[src/rtl/mem_arbiter_pkg.sv]
// Shared encodings for the memory arbiter: FSM states, grant values and the read data returned on a bus error.
package mem_arbiter_pkg;

    typedef enum logic [1:0] {
        ARB_IDLE   = 2'd0,
        ARB_WAIT_I = 2'd1,
        ARB_WAIT_D = 2'd2
    } arb_state_e;

    localparam logic GNT_I = 1'b0;
    localparam logic GNT_D = 1'b1;

    localparam logic [31:0] BUS_ERR_RDATA = 32'h0;

    function automatic logic is_wait_state(arb_state_e s);
        return (s == ARB_WAIT_I) || (s == ARB_WAIT_D);
    endfunction

endpackage

[src/rtl/mem_arbiter_if.sv]
// Bundle of the fetch, data and memory ports around the arbiter.
// master = the arbiter itself, slave = the pipeline stages plus the backing store.
interface mem_arbiter_if #(
    parameter int ADDR_W = 32,
    parameter int DATA_W = 32
);
    logic              i_req;
    logic [ADDR_W-1:0] i_addr;
    logic [DATA_W-1:0] i_rdata;
    logic              i_ready;

    logic              d_req;
    logic              d_we;
    logic [ADDR_W-1:0] d_addr;
    logic [DATA_W-1:0] d_wdata;
    logic [DATA_W-1:0] d_rdata;
    logic              d_ready;

    logic              m_req;
    logic              m_we;
    logic [ADDR_W-1:0] m_addr;
    logic [DATA_W-1:0] m_wdata;
    logic [DATA_W-1:0] m_rdata;
    logic              m_ack;

    logic              bus_err;

    modport master (
        input  i_req, i_addr, d_req, d_we, d_addr, d_wdata, m_rdata, m_ack,
        output i_rdata, i_ready, d_rdata, d_ready, m_req, m_we, m_addr, m_wdata, bus_err
    );

    modport slave (
        output i_req, i_addr, d_req, d_we, d_addr, d_wdata, m_rdata, m_ack,
        input  i_rdata, i_ready, d_rdata, d_ready, m_req, m_we, m_addr, m_wdata, bus_err
    );

endinterface

[src/rtl/mem_arbiter_arb_pick.sv]
// Combinational requester pick. MEM_ARBITER_RR_EN selects round-robin on conflicts;
// the default build gives the data requester fixed priority.
module arb_pick
    import mem_arbiter_pkg::*;
(
    input  logic i_req,
    input  logic d_req,
    input  logic last_grant,
    output logic grant,
    output logic valid
);

    always_comb begin
        valid = i_req | d_req;
        // With no requester the grant parks on the last one served; valid gates its use.
        grant = last_grant;
`ifdef MEM_ARBITER_RR_EN
        if (i_req && d_req) begin
            grant = ~last_grant;
        end else if (d_req) begin
            grant = GNT_D;
        end else if (i_req) begin
            grant = GNT_I;
        end
`else
        if (d_req) begin
            grant = GNT_D;
        end else if (i_req) begin
            grant = GNT_I;
        end
`endif
    end

endmodule

[src/rtl/mem_arbiter.sv]
// Serialises fetch and data requests onto one req/ack memory port with a hung-memory watchdog.
// Arbitration policy comes from arb_pick, controlled by MEM_ARBITER_RR_EN.
module mem_arbiter
    import mem_arbiter_pkg::*;
#(
    parameter int ADDR_W   = 32,
    parameter int DATA_W   = 32,
    parameter int MAX_WAIT = 255
) (
    input  logic          clk,
    input  logic          reset,
    mem_arbiter_if.master bus
);

    localparam int              CNT_W    = $clog2(MAX_WAIT + 1);
    localparam logic [CNT_W-1:0] CNT_LAST = CNT_W'(MAX_WAIT - 1);

    arb_state_e        state_q, state_d;
    logic [CNT_W-1:0]  cnt_q, cnt_d;
    logic              last_grant_q, last_grant_d;
    logic              m_req_q, m_req_d;
    logic              m_we_q, m_we_d;
    logic [ADDR_W-1:0] m_addr_q, m_addr_d;
    logic [DATA_W-1:0] m_wdata_q, m_wdata_d;
    logic              i_ready_q, i_ready_d;
    logic [DATA_W-1:0] i_rdata_q, i_rdata_d;
    logic              d_ready_q, d_ready_d;
    logic [DATA_W-1:0] d_rdata_q, d_rdata_d;
    logic              bus_err_q, bus_err_d;

    logic pick_grant;
    logic pick_valid;
    logic wait_fetch;

    arb_pick u_pick (
        .i_req      (bus.i_req),
        .d_req      (bus.d_req),
        .last_grant (last_grant_q),
        .grant      (pick_grant),
        .valid      (pick_valid)
    );

    assign wait_fetch = (state_q == ARB_WAIT_I);

    always_comb begin
        state_d      = state_q;
        cnt_d        = cnt_q;
        last_grant_d = last_grant_q;
        m_req_d      = m_req_q;
        m_we_d       = m_we_q;
        m_addr_d     = m_addr_q;
        m_wdata_d    = m_wdata_q;
        // Ready, read data and bus error are single-cycle pulses.
        i_ready_d    = 1'b0;
        i_rdata_d    = '0;
        d_ready_d    = 1'b0;
        d_rdata_d    = '0;
        bus_err_d    = 1'b0;

        if (state_q == ARB_IDLE) begin
            if (pick_valid) begin
                m_req_d      = 1'b1;
                cnt_d        = '0;
                last_grant_d = pick_grant;
                if (pick_grant == GNT_D) begin
                    state_d   = ARB_WAIT_D;
                    m_we_d    = bus.d_we;
                    m_addr_d  = bus.d_addr;
                    m_wdata_d = bus.d_wdata;
                end else begin
                    state_d   = ARB_WAIT_I;
                    m_we_d    = 1'b0;
                    m_addr_d  = bus.i_addr;
                    m_wdata_d = '0;
                end
            end
        end else if (is_wait_state(state_q)) begin
            if (bus.m_ack) begin
                state_d   = ARB_IDLE;
                m_req_d   = 1'b0;
                m_we_d    = 1'b0;
                m_addr_d  = '0;
                m_wdata_d = '0;
                if (wait_fetch) begin
                    i_ready_d = 1'b1;
                    i_rdata_d = bus.m_rdata;
                end else begin
                    d_ready_d = 1'b1;
                    d_rdata_d = m_we_q ? '0 : bus.m_rdata;
                end
            end else if (cnt_q == CNT_LAST) begin
                // Watchdog: an ack on the limit cycle still wins above, so this is a true hang.
                state_d   = ARB_IDLE;
                m_req_d   = 1'b0;
                m_we_d    = 1'b0;
                m_addr_d  = '0;
                m_wdata_d = '0;
                bus_err_d = 1'b1;
                if (wait_fetch) begin
                    i_ready_d = 1'b1;
                    i_rdata_d = DATA_W'(BUS_ERR_RDATA);
                end else begin
                    d_ready_d = 1'b1;
                    d_rdata_d = DATA_W'(BUS_ERR_RDATA);
                end
            end else begin
                cnt_d = cnt_q + 1'b1;
            end
        end else begin
            state_d = ARB_IDLE;
            m_req_d = 1'b0;
        end
    end

    always_ff @(posedge clk) begin
        if (reset) begin
            state_q      <= ARB_IDLE;
            cnt_q        <= '0;
            last_grant_q <= GNT_I;
            m_req_q      <= 1'b0;
            m_we_q       <= 1'b0;
            m_addr_q     <= '0;
            m_wdata_q    <= '0;
            i_ready_q    <= 1'b0;
            i_rdata_q    <= '0;
            d_ready_q    <= 1'b0;
            d_rdata_q    <= '0;
            bus_err_q    <= 1'b0;
        end else begin
            state_q      <= state_d;
            cnt_q        <= cnt_d;
            last_grant_q <= last_grant_d;
            m_req_q      <= m_req_d;
            m_we_q       <= m_we_d;
            m_addr_q     <= m_addr_d;
            m_wdata_q    <= m_wdata_d;
            i_ready_q    <= i_ready_d;
            i_rdata_q    <= i_rdata_d;
            d_ready_q    <= d_ready_d;
            d_rdata_q    <= d_rdata_d;
            bus_err_q    <= bus_err_d;
        end
    end

    assign bus.m_req   = m_req_q;
    assign bus.m_we    = m_we_q;
    assign bus.m_addr  = m_addr_q;
    assign bus.m_wdata = m_wdata_q;
    assign bus.i_ready = i_ready_q;
    assign bus.i_rdata = i_rdata_q;
    assign bus.d_ready = d_ready_q;
    assign bus.d_rdata = d_rdata_q;
    assign bus.bus_err = bus_err_q;

endmodule

[src/flat_wrapper.sv]
// flat-port wrapper written by rule: the top's interface ports become plain ports
module mem_arbiter_flat import mem_arbiter_pkg::*;
#(
    parameter int ADDR_W   = 32,
    parameter int DATA_W   = 32,
    parameter int MAX_WAIT = 255
)
  (clk, reset, bus_i_req, bus_i_addr, bus_d_req, bus_d_we, bus_d_addr, bus_d_wdata, bus_m_rdata, bus_m_ack, bus_i_rdata, bus_i_ready, bus_d_rdata, bus_d_ready, bus_m_req, bus_m_we, bus_m_addr, bus_m_wdata, bus_bus_err);
  mem_arbiter_if #(.ADDR_W(ADDR_W), .DATA_W(DATA_W)) bus_i ();
  input  logic clk;
  input  logic reset;
  input wire logic [$bits(bus_i.i_req)-1:0] bus_i_req;
  input wire logic [$bits(bus_i.i_addr)-1:0] bus_i_addr;
  input wire logic [$bits(bus_i.d_req)-1:0] bus_d_req;
  input wire logic [$bits(bus_i.d_we)-1:0] bus_d_we;
  input wire logic [$bits(bus_i.d_addr)-1:0] bus_d_addr;
  input wire logic [$bits(bus_i.d_wdata)-1:0] bus_d_wdata;
  input wire logic [$bits(bus_i.m_rdata)-1:0] bus_m_rdata;
  input wire logic [$bits(bus_i.m_ack)-1:0] bus_m_ack;
  output wire logic [$bits(bus_i.i_rdata)-1:0] bus_i_rdata;
  output wire logic [$bits(bus_i.i_ready)-1:0] bus_i_ready;
  output wire logic [$bits(bus_i.d_rdata)-1:0] bus_d_rdata;
  output wire logic [$bits(bus_i.d_ready)-1:0] bus_d_ready;
  output wire logic [$bits(bus_i.m_req)-1:0] bus_m_req;
  output wire logic [$bits(bus_i.m_we)-1:0] bus_m_we;
  output wire logic [$bits(bus_i.m_addr)-1:0] bus_m_addr;
  output wire logic [$bits(bus_i.m_wdata)-1:0] bus_m_wdata;
  output wire logic [$bits(bus_i.bus_err)-1:0] bus_bus_err;
  assign bus_i.i_req = bus_i_req;
  assign bus_i.i_addr = bus_i_addr;
  assign bus_i.d_req = bus_d_req;
  assign bus_i.d_we = bus_d_we;
  assign bus_i.d_addr = bus_d_addr;
  assign bus_i.d_wdata = bus_d_wdata;
  assign bus_i.m_rdata = bus_m_rdata;
  assign bus_i.m_ack = bus_m_ack;
  assign bus_i_rdata = bus_i.i_rdata;
  assign bus_i_ready = bus_i.i_ready;
  assign bus_d_rdata = bus_i.d_rdata;
  assign bus_d_ready = bus_i.d_ready;
  assign bus_m_req = bus_i.m_req;
  assign bus_m_we = bus_i.m_we;
  assign bus_m_addr = bus_i.m_addr;
  assign bus_m_wdata = bus_i.m_wdata;
  assign bus_bus_err = bus_i.bus_err;
  mem_arbiter #(.ADDR_W(ADDR_W), .DATA_W(DATA_W), .MAX_WAIT(MAX_WAIT)) u_core (.clk(clk), .reset(reset), .bus(bus_i));
endmodule
[config.mk]
export PLATFORM = ihp-sg13g2
export DESIGN_NAME = mem_arbiter_flat
export DESIGN_NICKNAME = d
export VERILOG_FILES = /design/src/rtl/mem_arbiter_pkg.sv /design/src/rtl/mem_arbiter_if.sv /design/src/rtl/mem_arbiter_arb_pick.sv /design/src/rtl/mem_arbiter.sv /design/src/flat_wrapper.sv
export SDC_FILE = /design/constraint.sdc
export NUM_CORES = 1
export LEC_CHECK = 0
export ABC_AREA = 1
export BUFFER_PORTS_ARGS = -buffer_cell sg13g2_buf_2
export CAP_MARGIN = 10
export CORE_UTILIZATION = 35
export CTS_CLUSTER_SIZE = 6
export DETAILED_ROUTE_END_ITERATION = 6
export GPL_TIMING_DRIVEN = 0
export SYNTH_ARGS = -nofsm -noshare
export SYNTH_HDL_FRONTEND = slang
export SYNTH_HIERARCHICAL = 1
export SYNTH_SLANG_ARGS = --single-unit
[constraint.sdc]
create_clock -name clk -period 1.3 [get_ports clk]
set_input_delay 0.13 -clock clk [delete_from_list [all_inputs] [get_ports clk]]
set_output_delay 0.13 -clock clk [all_outputs]
set_load 0.005 [all_outputs]
* Word-level counts from Yosys, hierarchy flattened
Cells that the tools add are included.
** Word-level totals
- Register bits after elaboration :: 144
- Latch bits :: 0
- Memory bits (writable) :: 0
- ROM bits :: 0
- Bits of input ports :: 134
- Output and inout port bits :: 133
- Logic and storage cells :: 74
- Memories :: 0
** Operators by class
- $add $sub $neg :: 1
- $mul :: 0
- Div/mod/pow operators :: 0
- Magnitude comparators :: 0
- Eq/ne operators :: 7
- Shifts and indexed selects :: 0
- Muxes and demuxes :: 38
- Bitwise operators :: 4
- Reductions and logical operators :: 12
** Operators by type and width (count)
- $mux 32 :: 9
- $mux 8 :: 5
- $mux 1 :: 18
- $mux 2 :: 6
- $add 8x1->8 const B :: 1
- $eq 8x8->1 const B :: 1
- $ne 2x1->1 const B :: 3
- $reduce_or 6->1 :: 1
- $reduce_or 5->1 :: 1
- $ne 4x3->1 const B :: 1
- $reduce_and 2->1 :: 2
- $reduce_and 4->1 :: 1
- $reduce_or 4->1 :: 1
- $not 1->1 :: 3
- $reduce_and 3->1 :: 1
- $reduce_bool 3->1 :: 1
- $reduce_or 3->1 :: 1
- $eq 2x1->1 const B :: 1
- $eq 2x2->1 const B :: 1
- $logic_not 2->1 :: 1
- $reduce_bool 2->1 :: 1
- $logic_or 1x1->1 :: 1
- $or 1x1->1 :: 1

* Logic depth before layout (Yosys ltp)
Gate-level depths: netlist of run 1.
- Depth in word-level cells :: 5
- Depth in mapped cells :: 11
- Depth with buffers taken out :: 9

* By module
The synthesis of run 1 kept the hierarchy.
** Modules (own cells, without submodules)
- mem_arbiter :: times used 1, cells each 775, area each 12142.6 µm², sequential area each 7054.4 µm²
- arb_pick :: times used 1, cells each 5, area each 50.8 µm², sequential area each 0.0 µm²

* Least setup slack after synthesis of run 1
Ideal clock, no wire load.
- Kind :: reg2reg
- Start point :: reg u_core.cnt_q[3]
- End point :: reg u_core.m_wdata_q[10], in the netlist u_core/bus.m_wdata[10]
- Library setup time :: 0.121 ns
- Data arrival time :: 0.829 ns
- Data required time :: 1.179 ns
- Path slack :: 0.350 ns
- Cell stages (with the launch flop) :: 11
- Buffers on the path :: 2
- Clock period less this slack :: 0.950 ns
- Cells stage by stage :: dfrbpq_1 > nand2_1 > nor2_2 > nand2_2 > nand2_2 > nand2_2 > buf_4 > buf_4 > nand3_1 > nand2_1 > nor2b_1
** Between the ends
- Word-level cells in the longest chain between the ends :: 3
** RTL lines
- from (decl) :: line mem_arbiter.sv:19 : logic [CNT_W-1:0] cnt_q, cnt_d;
- from (signal assigned) :: line mem_arbiter.sv:131 : cnt_q <= cnt_d;
- $eq 8x8->1 :: line mem_arbiter.sv:91 : end else if (cnt_q == CNT_LAST) begin
- $reduce_bool 3->1 (no line)
- $reduce_and 3->1 (no line)
- to (signal assigned) :: line mem_arbiter.sv:136 : m_wdata_q <= m_wdata_d;
- to (decl) :: line mem_arbiter.sv:24 : logic [DATA_W-1:0] m_wdata_q, m_wdata_d;
Every way passes these cells.
A chain may end at the register's enable or synchronous reset.

* Worst setup path after layout of run 1
- Start point :: reg u_core.cnt_q[6]
- End point :: reg u_core.m_addr_q[26], in the netlist u_core/bus.m_addr[26]
** Between the ends
- Word-level cells in the longest chain between the ends :: 3
** RTL lines
- $eq 8x8->1 :: line mem_arbiter.sv:91
- $reduce_bool 3->1 (no line)
- $reduce_and 3->1 (no line)
- to (signal assigned) :: line mem_arbiter.sv:135 : m_addr_q <= m_addr_d;
- to (decl) :: line mem_arbiter.sv:23 : logic [ADDR_W-1:0] m_addr_q, m_addr_d;
Every way passes these cells.

==> results of run 1 <==
cells in the final DEF, fill, tap and decap left out, drive strengths merged:
cell type,n
buf,421
nand2,202
tiehi,144
dfrbpq,144
inv,129
nor2,84
nand3,71
nor2b,68
dlygate4sd3,59
a22oi,32
a21oi,11
o21ai,2
nor3,2
nand3b,1
a21o,1
where the power goes:
| group | switching, mW | total, mW | internal [mW] |
|---|---|---|---|
| Combinational | 0.904 | 1.93 | 1.02 |
| Sequential | 0.0959 | 6.53 | 6.43 |
| Clock | 1.64 | 5.32 | 3.68 |
| Total | 2.63 | 13.8 | 11.1 |
cells by family after synthesis:
| logic type | Yosys count | share of synthesized area [%] |
|---|---|---|
| buffers and inverters | 161 | 10.22 |
| and+or+nand+nor | 428 | 27.95 |
| other | 1 | 0.05952 |
| DFF | 144 | 57.85 |
| AOI/OAI and AO/OA | 46 | 3.918 |
synthesized netlist by cell type (2+ instances only):
| master | number |
|---|---|
| inv_4 | 5 |
| inv_2 | 2 |
| nor3_1 | 2 |
| nor2_1 | 81 |
| nand2_2 | 7 |
| nor2b_1 | 67 |
| a21oi_1 | 11 |
| nand2_1 | 195 |
| inv_1 | 106 |
| nor2_2 | 3 |
| nand3_1 | 71 |
| dfrbpq_1 | 144 |
| buf_8 | 8 |
| buf_2 | 15 |
| buf_4 | 13 |
| o21ai_1 | 2 |
| a22oi_1 | 32 |
| buf_1 | 12 |
area by class of cell:
type	instances	area, µm²	area share (%)
sequential	144	7065	37.49
timing repair buffer	383	3972	21.07
multi-input combinational	474	3908	20.74
clock buffer	49	1504	7.981
tie	144	1045	5.545
inverter	113	645.9	3.427
buffer	48	618.7	3.283
clock inverter	16	87.09	0.4621
per-layer routing:
metal / wire [µm] / GRT usage [%] / vias up
Metal1: - / - / 3524
Metal2: 17000 / 20.80 / 2743
Metal3: 14840 / 14.28 / 53
Metal4: 330 / 0 / 0
Metal5: 0 / 0 / -
through the flow:
stage | setup WS (ps) | instance area, µm² | hold slack [ps] | util, %
global route | -10.77 | 18850 | 3.244 | 54.63
finish | 66.70 | 18850 | 13.10 | 54.63
global placement | 70.69 | 15640 | 277.8 | 45.33
CTS | 6.848 | 18630 | 1.214 | 54.00
detailed placement | -323.6 | 15970 | 281.8 | 46.30
floorplan | 350.1 | 13230 | 226.7 | -
worst min-delay path: stages:
cell and delay, ps:
buf_2 60, nand2_1 40, nand2_1 50, nor2b_1 70
repair_timing:
item,in CTS,in global routing
pin swaps,1,6
setup buffers,4,9
gates resized for setup,27,34
endpoints found under the hold margin,92,0
endpoints found under the setup margin,65,66
hold buffers,59,0
sequential cells by signal (all words and copies together), names as in the netlist:
signal and count:
u_core/state_q 2, u_core/bus.bus_err 1, u_core/bus.m_addr 32, u_core/bus.m_we 1
u_core/bus.m_wdata 32, u_core/bus.i_rdata 32, u_core/bus.d_ready 1, u_core/bus.d_rdata 32
u_core/last_grant_q 1, u_core/bus.m_req 1, u_core/bus.i_ready 1, u_core/cnt_q 8
worst max path at each step:
stage | startpoint | to | cells past startpoint
after CTS | u_core/state_q[1] | u_core/bus.m_addr[11] | 9
after floorplan | u_core/cnt_q[3] | u_core/bus.m_wdata[10] | 10
final | u_core/cnt_q[6] | u_core/bus.m_addr[26] | 12
after global placement | u_core/state_q[1] | u_core/bus.m_wdata[30] | 8
after global routing | u_core/state_q[1] | u_core/bus.m_addr[23] | 11
after detailed placement | u_core/state_q[1] | u_core/bus.m_addr[13] | 11
==> results.cfg, run 1 <==
[die]
taps = 0
design.die.area_um2 = 49130
horizontal_die_dimension_um = 221.7
coreArea_um2 = 34500
fp.dieH_um = 221.7
std_cell_rows = 49
floorplan.initialDensity_pct = 35.35
floorplan.io_pins = 267

[worst_setup_path]
critical_path.slowest_cell = dfrbpq_1
criticalPathCategory = reg -> reg
critical_path.endpoint_type = flip-flop
required_ps = 1550
r2r.worst_path.cells = 12
critical-path-top-delay-family = simple AND/OR/NAND/NOR gates
path_cells = nand2_1, nor2_2, nand2_2, nand2_2, nand2_2, nand2_2, buf_8, buf_8, buf_8, buf_2, nand2_1, nor2b_1
rr_endpoint = u_core/bus.m_addr[26]
critical-path-max-stage-delay_ps = 190
crit_arrival_ps = 1490
biggest_fanout_along_the_worst_timing_path = 8
worst_setup_path_start_kind = flip-flop
worstPathBufferInverterCount = 4
crit-reg2reg-launch = u_core/cnt_q[6]
worst_path_most_repeated_cell = nand2_2
rrSetupSlack_ps = 70

[placed_design]
place.port_buffers = 265
gp_congestion = 0.5967
place_inst = 1234
hpwl_um = 24380

[layout]
finish.cell_count_without_fillers = 1371
area_growth_from_synthesis_to_final_layout_pct = 54.55
drive_above_1_share_pct = 29.61
num-nets-final = 1491
num-fill-cells = 1986
insertedDiodeCount = 0

[detailed_routing]
routed_wire_length_per_instance_um = 23.47
drt_iter0_drc = 260
first_pass_iters = 4
post_drt_via_cell_ratio = 4.610
ant_nets = 0
post-route-drc-count = 0
routed-via-count = 6320
route.final.wire_length_um = 32170

[global_route]
number_of_global_route_vias_before_repair = 6658
antenna_found_initial = 0
wire_length_of_the_first_global_routing_pass_um = 47740
grt.overflow.total = 0
gr-usage-all-layers_pct = 8.618
grt_max_degree = 17

[timing]
layout_worst_path_cycle_share_pct = 94.87
worst-slew-pin-transition_ps = 196.2
fanout_violations = 1
timing.clock.skew_ps = 6.336
count_of_final_setup_violators = 0
report.final.hold_viol_count = 0
timing.final.crit_period_ps = 1233
clock.fmax_ghz = 0.8108
setup_tns_ps = 0
headroom_to_the_max_slew_limit_pct = 92.17
final-max-slew-violation-count = 0

[yosys]
synth_cell_type_count = 22
postSynthAreaPerCell_um2 = 15.63
synth.yosys.warnings = 5
synth_top_cells_by_area = dfrbpq_1 (58%), nand2_1 (12%), nand3_1 (5.3%)
mappedNetlistArea_um2 = 12190
postSynth.topFlopCell = dfrbpq_1
synth.largest_area_cell = dfrbpq_1
portion_of_synthesized_cell_area_occupied_by_the_leading_cell_type_pct = 57.85
synth_seq_cells = 144
share_of_the_yosys_chip_area_belonging_to_registers_pct = 57.85
postSynthCellCount = 780

[run_status]
run_status = complete, but fails checks
failed_checks = fanout limit

[power_and_ir_drop]
power.static_leakage_nw = 1105
pwr_density_nw_per_um2 = 730.8
power_mw = 13.77
power.ir.vdd_worst_mv = 9.977

[cts]
cts_num_sinks = 144
htree_num_levels = 5
clock_buffer_depth = 3
clkTransAtPathRegs_ps = 30
ctsRootBufferMaster = buf_8
cts_buffers = 49
tritoncts = built
worst_skew_pair.late_latency_ps = 370

[worst_hold_path]
min_from = bus_d_wdata[21]
worst_hold_path.endpoint = u_core/bus.m_wdata[21]
min_delay_path_depth = 4
holdCritPathClass = in -> reg

[flow_run]
max-cap-violations = 0
Power figures use the tool's default switching activity.
==> run 2, diff against run 1 <==
--- a/config.mk
+++ b/config.mk
@@ -8,6 +8,7 @@
 export ABC_AREA = 1
 export BUFFER_PORTS_ARGS = -buffer_cell sg13g2_buf_2
 export CAP_MARGIN = 10
+export CORE_MARGIN = 20
 export CORE_UTILIZATION = 35
 export CTS_CLUSTER_SIZE = 6
 export DETAILED_ROUTE_END_ITERATION = 6
==> constraint.sdc (replaced) <==
create_clock -name clk -period 1.3 [get_ports clk]
set_input_delay 0.26 -clock clk [delete_from_list [all_inputs] [get_ports clk]]
set_output_delay 0.26 -clock clk [all_outputs]
set_load 0.005 [all_outputs]
==> run 2 against run 1 <==
The run still ends with fanout limit unresolved. First-iteration DRC count down 16%. Worst hold slack better by 24 ps. Non-clock buffer count fell by 61. Cell area fell by 5.0%. Setup slack improved by 13 ps. Global-route usage down 0.56 points. Flip-flop and latch count is the same. Clock-buffer cell count did not move. Sequential power about the same. Power fell by 0.67%. Register-to-register slack hardly changed. Cell count decreased by 4.4%. Critical endpoint is now u_core/bus.m_addr[27]. Largest cell class unchanged. Largest power group unchanged.
==> results.cfg, run 2 (synthesis gave the netlist of run 1 again) <==
[global_route]
grt_max_degree = 17
gr-usage-all-layers_pct = 8.062
number_of_global_route_vias_before_repair = 6424
wire_length_of_the_first_global_routing_pass_um = 46380
grt.overflow.total = 0
antenna_found_initial = 0

[die]
coreArea_um2 = 33790
taps = 0
fp.dieH_um = 226.7
floorplan.initialDensity_pct = 36.09
floorplan.io_pins = 267
design.die.area_um2 = 51370
std_cell_rows = 48
horizontal_die_dimension_um = 226.7

[power_and_ir_drop]
combPwrFrac_pct = 13.4
power.static_leakage_nw = 1101
p_clk_share_pct = 38.8
power_mw = 13.68
netSwitchingPower_mw = 2.619
power.share.sequential_pct = 47.7
proportion_of_total_power_due_to_net_switching_pct = 19.14
cell_internal_pwr_mw = 11.06
power.ir.vdd_worst_mv = 15.92
pwr_density_nw_per_um2 = 764.2

[cts]
post_cts_hold_buffer_count = 0
worst_skew_pair.late_latency_ps = 370
cts_buffers = 49
ctsRootBufferMaster = buf_8
clkTransAtPathRegs_ps = 30
htree_num_levels = 5
cts_num_sinks = 144
tritoncts = built
clock_buffer_depth = 3

[timing]
timing.final.crit_period_ps = 1220
layout_worst_path_cycle_share_pct = 93.85
unrepaired_setup_endpoints_after_global_routing = true
headroom_to_the_max_slew_limit_pct = 91.83
timing.clock.skew_ps = 10.66
final-max-slew-violation-count = 0
count_of_final_setup_violators = 0
finalHoldWorstSlack_ps = 37.40
worst-slew-pin-transition_ps = 204.8
report.final.hold_viol_count = 0
clock.fmax_ghz = 0.8196
fanout_violations = 1

[layout]
mostFrequentLayoutCells = buf_2 (285), nand2_1 (192), tiehi (144), dfrbpq_1 (139), inv_1 (122)
num-nets-final = 1430
num-fill-cells = 1999
insertedDiodeCount = 0
final_common_cell = buf_2
area_growth_from_synthesis_to_final_layout_pct = 46.81
finish.utilization_pct = 52.98
drive_above_1_share_pct = 31.07

[detailed_routing]
drt_iter0_drc = 218
post-route-drc-count = 0
route.final.wire_length_um = 31360
top_layer = Metal4
post_drt_via_cell_ratio = 4.602
length_of_routed_metal3_wiring_um = 15110
wl_metal2_um = 16030
routed-via-count = 6029
first_pass_iters = 4
ant_nets = 0
metal4_wirelength_um = 218
routed_wire_length_per_instance_um = 23.94

[worst_setup_path]
crit_arrival_ps = 1470
biggest_fanout_along_the_worst_timing_path = 8
critical_path.endpoint_type = flip-flop
worst_setup_path_start_kind = flip-flop
required_ps = 1550
criticalPathCategory = reg -> reg

[placed_design]
hpwl_um = 25370
place.port_buffers = 265
gp_congestion = 0.6073

[worst_hold_path]
holdCritPathClass = in -> reg

[run_status]
run_status = complete, but fails checks
failed_checks = fanout limit

[flow_run]
max-cap-violations = 0
-- run 2: cell types whose count changed in the layout (fill, tap and decap cells not counted), sizes merged --
cell and delta:
buf -2, dlygate4sd3 -59
-- run 2: final timing paths --
kind / startpoint / end / slack (ps) / cells after the start
worst max-delay path: u_core/cnt_q[3] / u_core/bus.m_addr[27] / 80 / 12
worst min-delay path: reset / u_core/state_q[0] / 40 / 2
worst max register to register: u_core/cnt_q[3] / u_core/bus.m_addr[27] / 80 / 12
worst min register to register: u_core/cnt_q[0] / u_core/cnt_q[0] / 290 / 1
-- run 2: repair_timing --
item                       4_1_cts  5_1_grt
pin swaps                        1        6
resized for setup               30       38
setup endpoints to repair       65       65
setup buffers                    3        8
-- run 2: per-layer routing --
metal   GRT usage (%)  vias up
Metal1              -     3410
Metal3          13.88       44
Metal2          18.87     2575
Metal5              0        -
Metal4              0        0
-- run 2: power by group through the flow --
stage | clock [mW] | sequential (mW) | combinational (mW)
after floorplan | 0 | 6.57 | 0.993
after global placement | 0 | 6.56 | 1.64
after detailed placement | 0 | 6.58 | 1.72
after CTS | 5.38 | 6.53 | 1.77
after global routing | 5.61 | 6.55 | 2.06
final | 5.31 | 6.53 | 1.84
-- run 2: critical path, cell delays in order, from the launching register on --
cell	delay [ps]
dfrbpq_2	200
nand2_1	70
nor2_2	70
nand2_2	80
nand2_2	50
nand2_2	80
nand2_2	60
buf_8	80
buf_8	90
buf_8	80
buf_4	90
nand2_1	60
nor2b_2	90
-- run 2: area by class of cell --
class	count	area, µm²	share of cell area, %
flip-flops and latches	144	7063	39.45
multi-input cells	474	3908	21.83
repair buffers	322	3039	16.98
clock buffers	49	1504	8.402
tie cells	144	1045	5.838
inverters	113	645.9	3.608
plain buffers	48	609.6	3.405
clock inverters	16	87.09	0.4865
-- run 2: through the flow --
step / setup WS, ps / TNS, ps / cells / area [µm²]
floorplan: 301.5 / 0 / 923 / 13230
global placement: -43.49 / -79.15 / 1188 / 15640
detailed placement: -424.4 / -32360 / 1234 / 15970
CTS: 10.77 / 0 / 1302 / 17660
global route: -11.38 / -14.61 / 1310 / 17900
finish: 79.95 / 0 / 1310 / 17900
==> run 3, diff against run 2 <==
--- a/config.mk
+++ b/config.mk
@@ -8,6 +8,7 @@
 export ABC_AREA = 1
 export BUFFER_PORTS_ARGS = -buffer_cell sg13g2_buf_2
 export CAP_MARGIN = 10
+export CORE_ASPECT_RATIO = 0.75
 export CORE_MARGIN = 20
 export CORE_UTILIZATION = 35
 export CTS_CLUSTER_SIZE = 6
==> constraint.sdc (replaced) <==
create_clock -name clk -period 1.3 [get_ports clk]
set_input_delay 0 -clock clk [delete_from_list [all_inputs] [get_ports clk]]
set_output_delay 0 -clock clk [all_outputs]
set_load 0.005 [all_outputs]
==> run 3 against run 2 <==
The run ends with hold timing, fanout limit unresolved. First-iteration DRC count up 30%. Non-clock buffer count up 137. Cell count up 10%. Core utilization up 6.0 points. Combinational power up 15%. Clock-buffer cell count unchanged. Sequential power about the same. Die area up 0.30%. Critical path depth down 1. Global-route usage up 0.98 points. Fmax down 3.4%. Critical path type unchanged.
==> results.cfg, run 3 (synthesis gave the netlist of run 1 again) <==
[run_status]
run_status = complete, but fails checks
failed_checks = hold timing, fanout limit

[power_and_ir_drop]
power.static_leakage_nw = 1043
netSwitchingPower_mw = 2.732
combPwrFrac_pct = 15.2
pwr_density_nw_per_um2 = 695.7
cell_internal_pwr_mw = 11.27
power.ir.vdd_worst_mv = 20.64
power.share.sequential_pct = 46.7
p_clk_share_pct = 38.2
proportion_of_total_power_due_to_net_switching_pct = 19.51
power_mw = 14.00

[global_route]
wire_length_of_the_first_global_routing_pass_um = 52900
grt.overflow.total = 0
number_of_global_route_vias_before_repair = 7159
antenna_found_initial = 0
grt_max_degree = 17
gr-usage-all-layers_pct = 9.047

[timing]
unrepaired_setup_endpoints_after_global_routing = true
headroom_to_the_max_slew_limit_pct = 92.20
clock.fmax_ghz = 0.7918
fanout_violations = 1
worst-slew-pin-transition_ps = 195.7
timing.clock.skew_ps = 13.78
report.final.hold_viol_count = 1
setup_tns_ps = 0
final-max-slew-violation-count = 0
count_of_final_setup_violators = 0
timing.final.crit_period_ps = 1263
layout_worst_path_cycle_share_pct = 97.15
finalHoldWorstSlack_ps = -1.981

[cts]
worst_skew_pair.late_latency_ps = 370
clkTransAtPathRegs_ps = 30
htree_num_levels = 5
clock_buffer_depth = 3
ctsRootBufferMaster = buf_8
cts_buffers = 49
cts_num_sinks = 144
tritoncts = built

[layout]
num-fill-cells = 1818
drive_above_1_share_pct = 28.27
insertedDiodeCount = 0
area_growth_from_synthesis_to_final_layout_pct = 65.01
finish.utilization_pct = 58.94
final_common_cell = buf_2
mostFrequentLayoutCells = buf_2 (289), nand2_1 (188), tiehi (144), dfrbpq_1 (139), dlygate4sd3_1 (137)
finish.cell_count_without_fillers = 1447
num-nets-final = 1567

[flow_run]
max-cap-violations = 0

[placed_design]
hpwl_um = 25630
place_inst = 1234
place.port_buffers = 265
gp_congestion = 0.6126

[worst_setup_path]
criticalPathCategory = reg -> reg
worstPathBufferInverterCount = 6
crit_arrival_ps = 1510
worst_path_most_repeated_cell = buf_8
critical-path-max-stage-delay_ps = 210
path_cells = inv_4, nand2_2, nor2_2, inv_4, nand2_2, buf_8, buf_8, buf_8, buf_2, nand2_1, nor2b_1
critical_path.slowest_cell = dfrbpq_2
critical_path.endpoint_type = flip-flop
biggest_fanout_along_the_worst_timing_path = 8
required_ps = 1540
critical-path-top-delay-family = buffers and inverters
worst_setup_path_start_kind = flip-flop

[worst_hold_path]
holdCritPathClass = in -> reg

[detailed_routing]
routed-via-count = 6853
route.final.wire_length_um = 35980
post_drt_via_cell_ratio = 4.736
routed_wire_length_per_instance_um = 24.87
ant_nets = 0
drt_iter0_drc = 283
first_pass_iters = 4
post-route-drc-count = 0

[die]
std_cell_rows = 42
horizontal_die_dimension_um = 255.5
floorplan.initialDensity_pct = 35.72
coreArea_um2 = 34140
fp.dieH_um = 201.7
floorplan.io_pins = 267
taps = 0
design.die.area_um2 = 51530
[run 3: cell count changes in the layout (fill, tap and decap cells not counted), sizes merged]
cell / delta
dlygate4sd3: +137
[run 3: power by group through the flow]
| stage | logic [mW] | registers (mW) | clock network [mW] |
|---|---|---|---|
| global route | 2.33 | 6.55 | 5.63 |
| CTS | 2.04 | 6.53 | 5.41 |
| finish | 2.12 | 6.54 | 5.34 |
| detailed placement | 1.73 | 6.58 | 0 |
| floorplan | 0.993 | 6.57 | 0 |
| global placement | 1.65 | 6.57 | 0 |
[run 3: path summary, 6_finish.rpt]
check | start | endpoint | slack, ps | cells past startpoint
setup reg to reg | u_core/state_q[1] | u_core/bus.m_addr[6] | 40 | 11
setup / recovery | u_core/state_q[1] | u_core/bus.m_addr[6] | 40 | 11
hold / removal | bus_d_addr[31] | u_core/bus.m_addr[31] | -2 | 4
hold reg to reg | u_core/cnt_q[0] | u_core/cnt_q[0] | 290 | 1
[run 3: area by class of cell]
cell class	count	area, µm²	area share (%)
repair buffers	459	5247	26.08
plain buffers	48	609.6	3.030
clock buffers	49	1504	7.475
inverters	113	645.9	3.210
flip-flops and latches	144	7063	35.10
clock inverters	16	87.09	0.4328
tie cells	144	1045	5.194
multi-input cells	474	3919	19.48
[run 3: what timing repair did]
action | in CTS | in global routing
endpoints found under the hold margin | 136 | 0
pin swaps | 1 | 3
resized for setup | 32 | 30
setup buffers | 5 | 6
gates cloned | 0 | 0
hold buffers | 137 | 0
setup endpoints to repair | 60 | 51
[run 3: worst min-delay path, delay by kind of cell]
kind,cells,cell delay [ps]
AND/OR/NAND/NOR,2,140
AO/OA/AOI/OAI,1,100
buffers and inverters,1,60
[run 3: metrics by stage]
step | worst slack (ps) | area, µm²
finish | 37.04 | 20120
global route | -17.41 | 20120
CTS | 0.9382 | 19930
detailed placement | -383.2 | 15970
global placement | 91.20 | 15640
floorplan | 350.1 | 13230
[run 3: per-layer routing]
metal   wire length, µm  vias to the layer above  share of wire [%]  GRT usage [%]
Metal5                0                        -                  0              0
Metal1                -                     3680                  -              -
Metal4             1047                        0                2.9         0.2335
Metal2            18650                     3021                 52          21.88
Metal3            16280                      152                 45          14.79
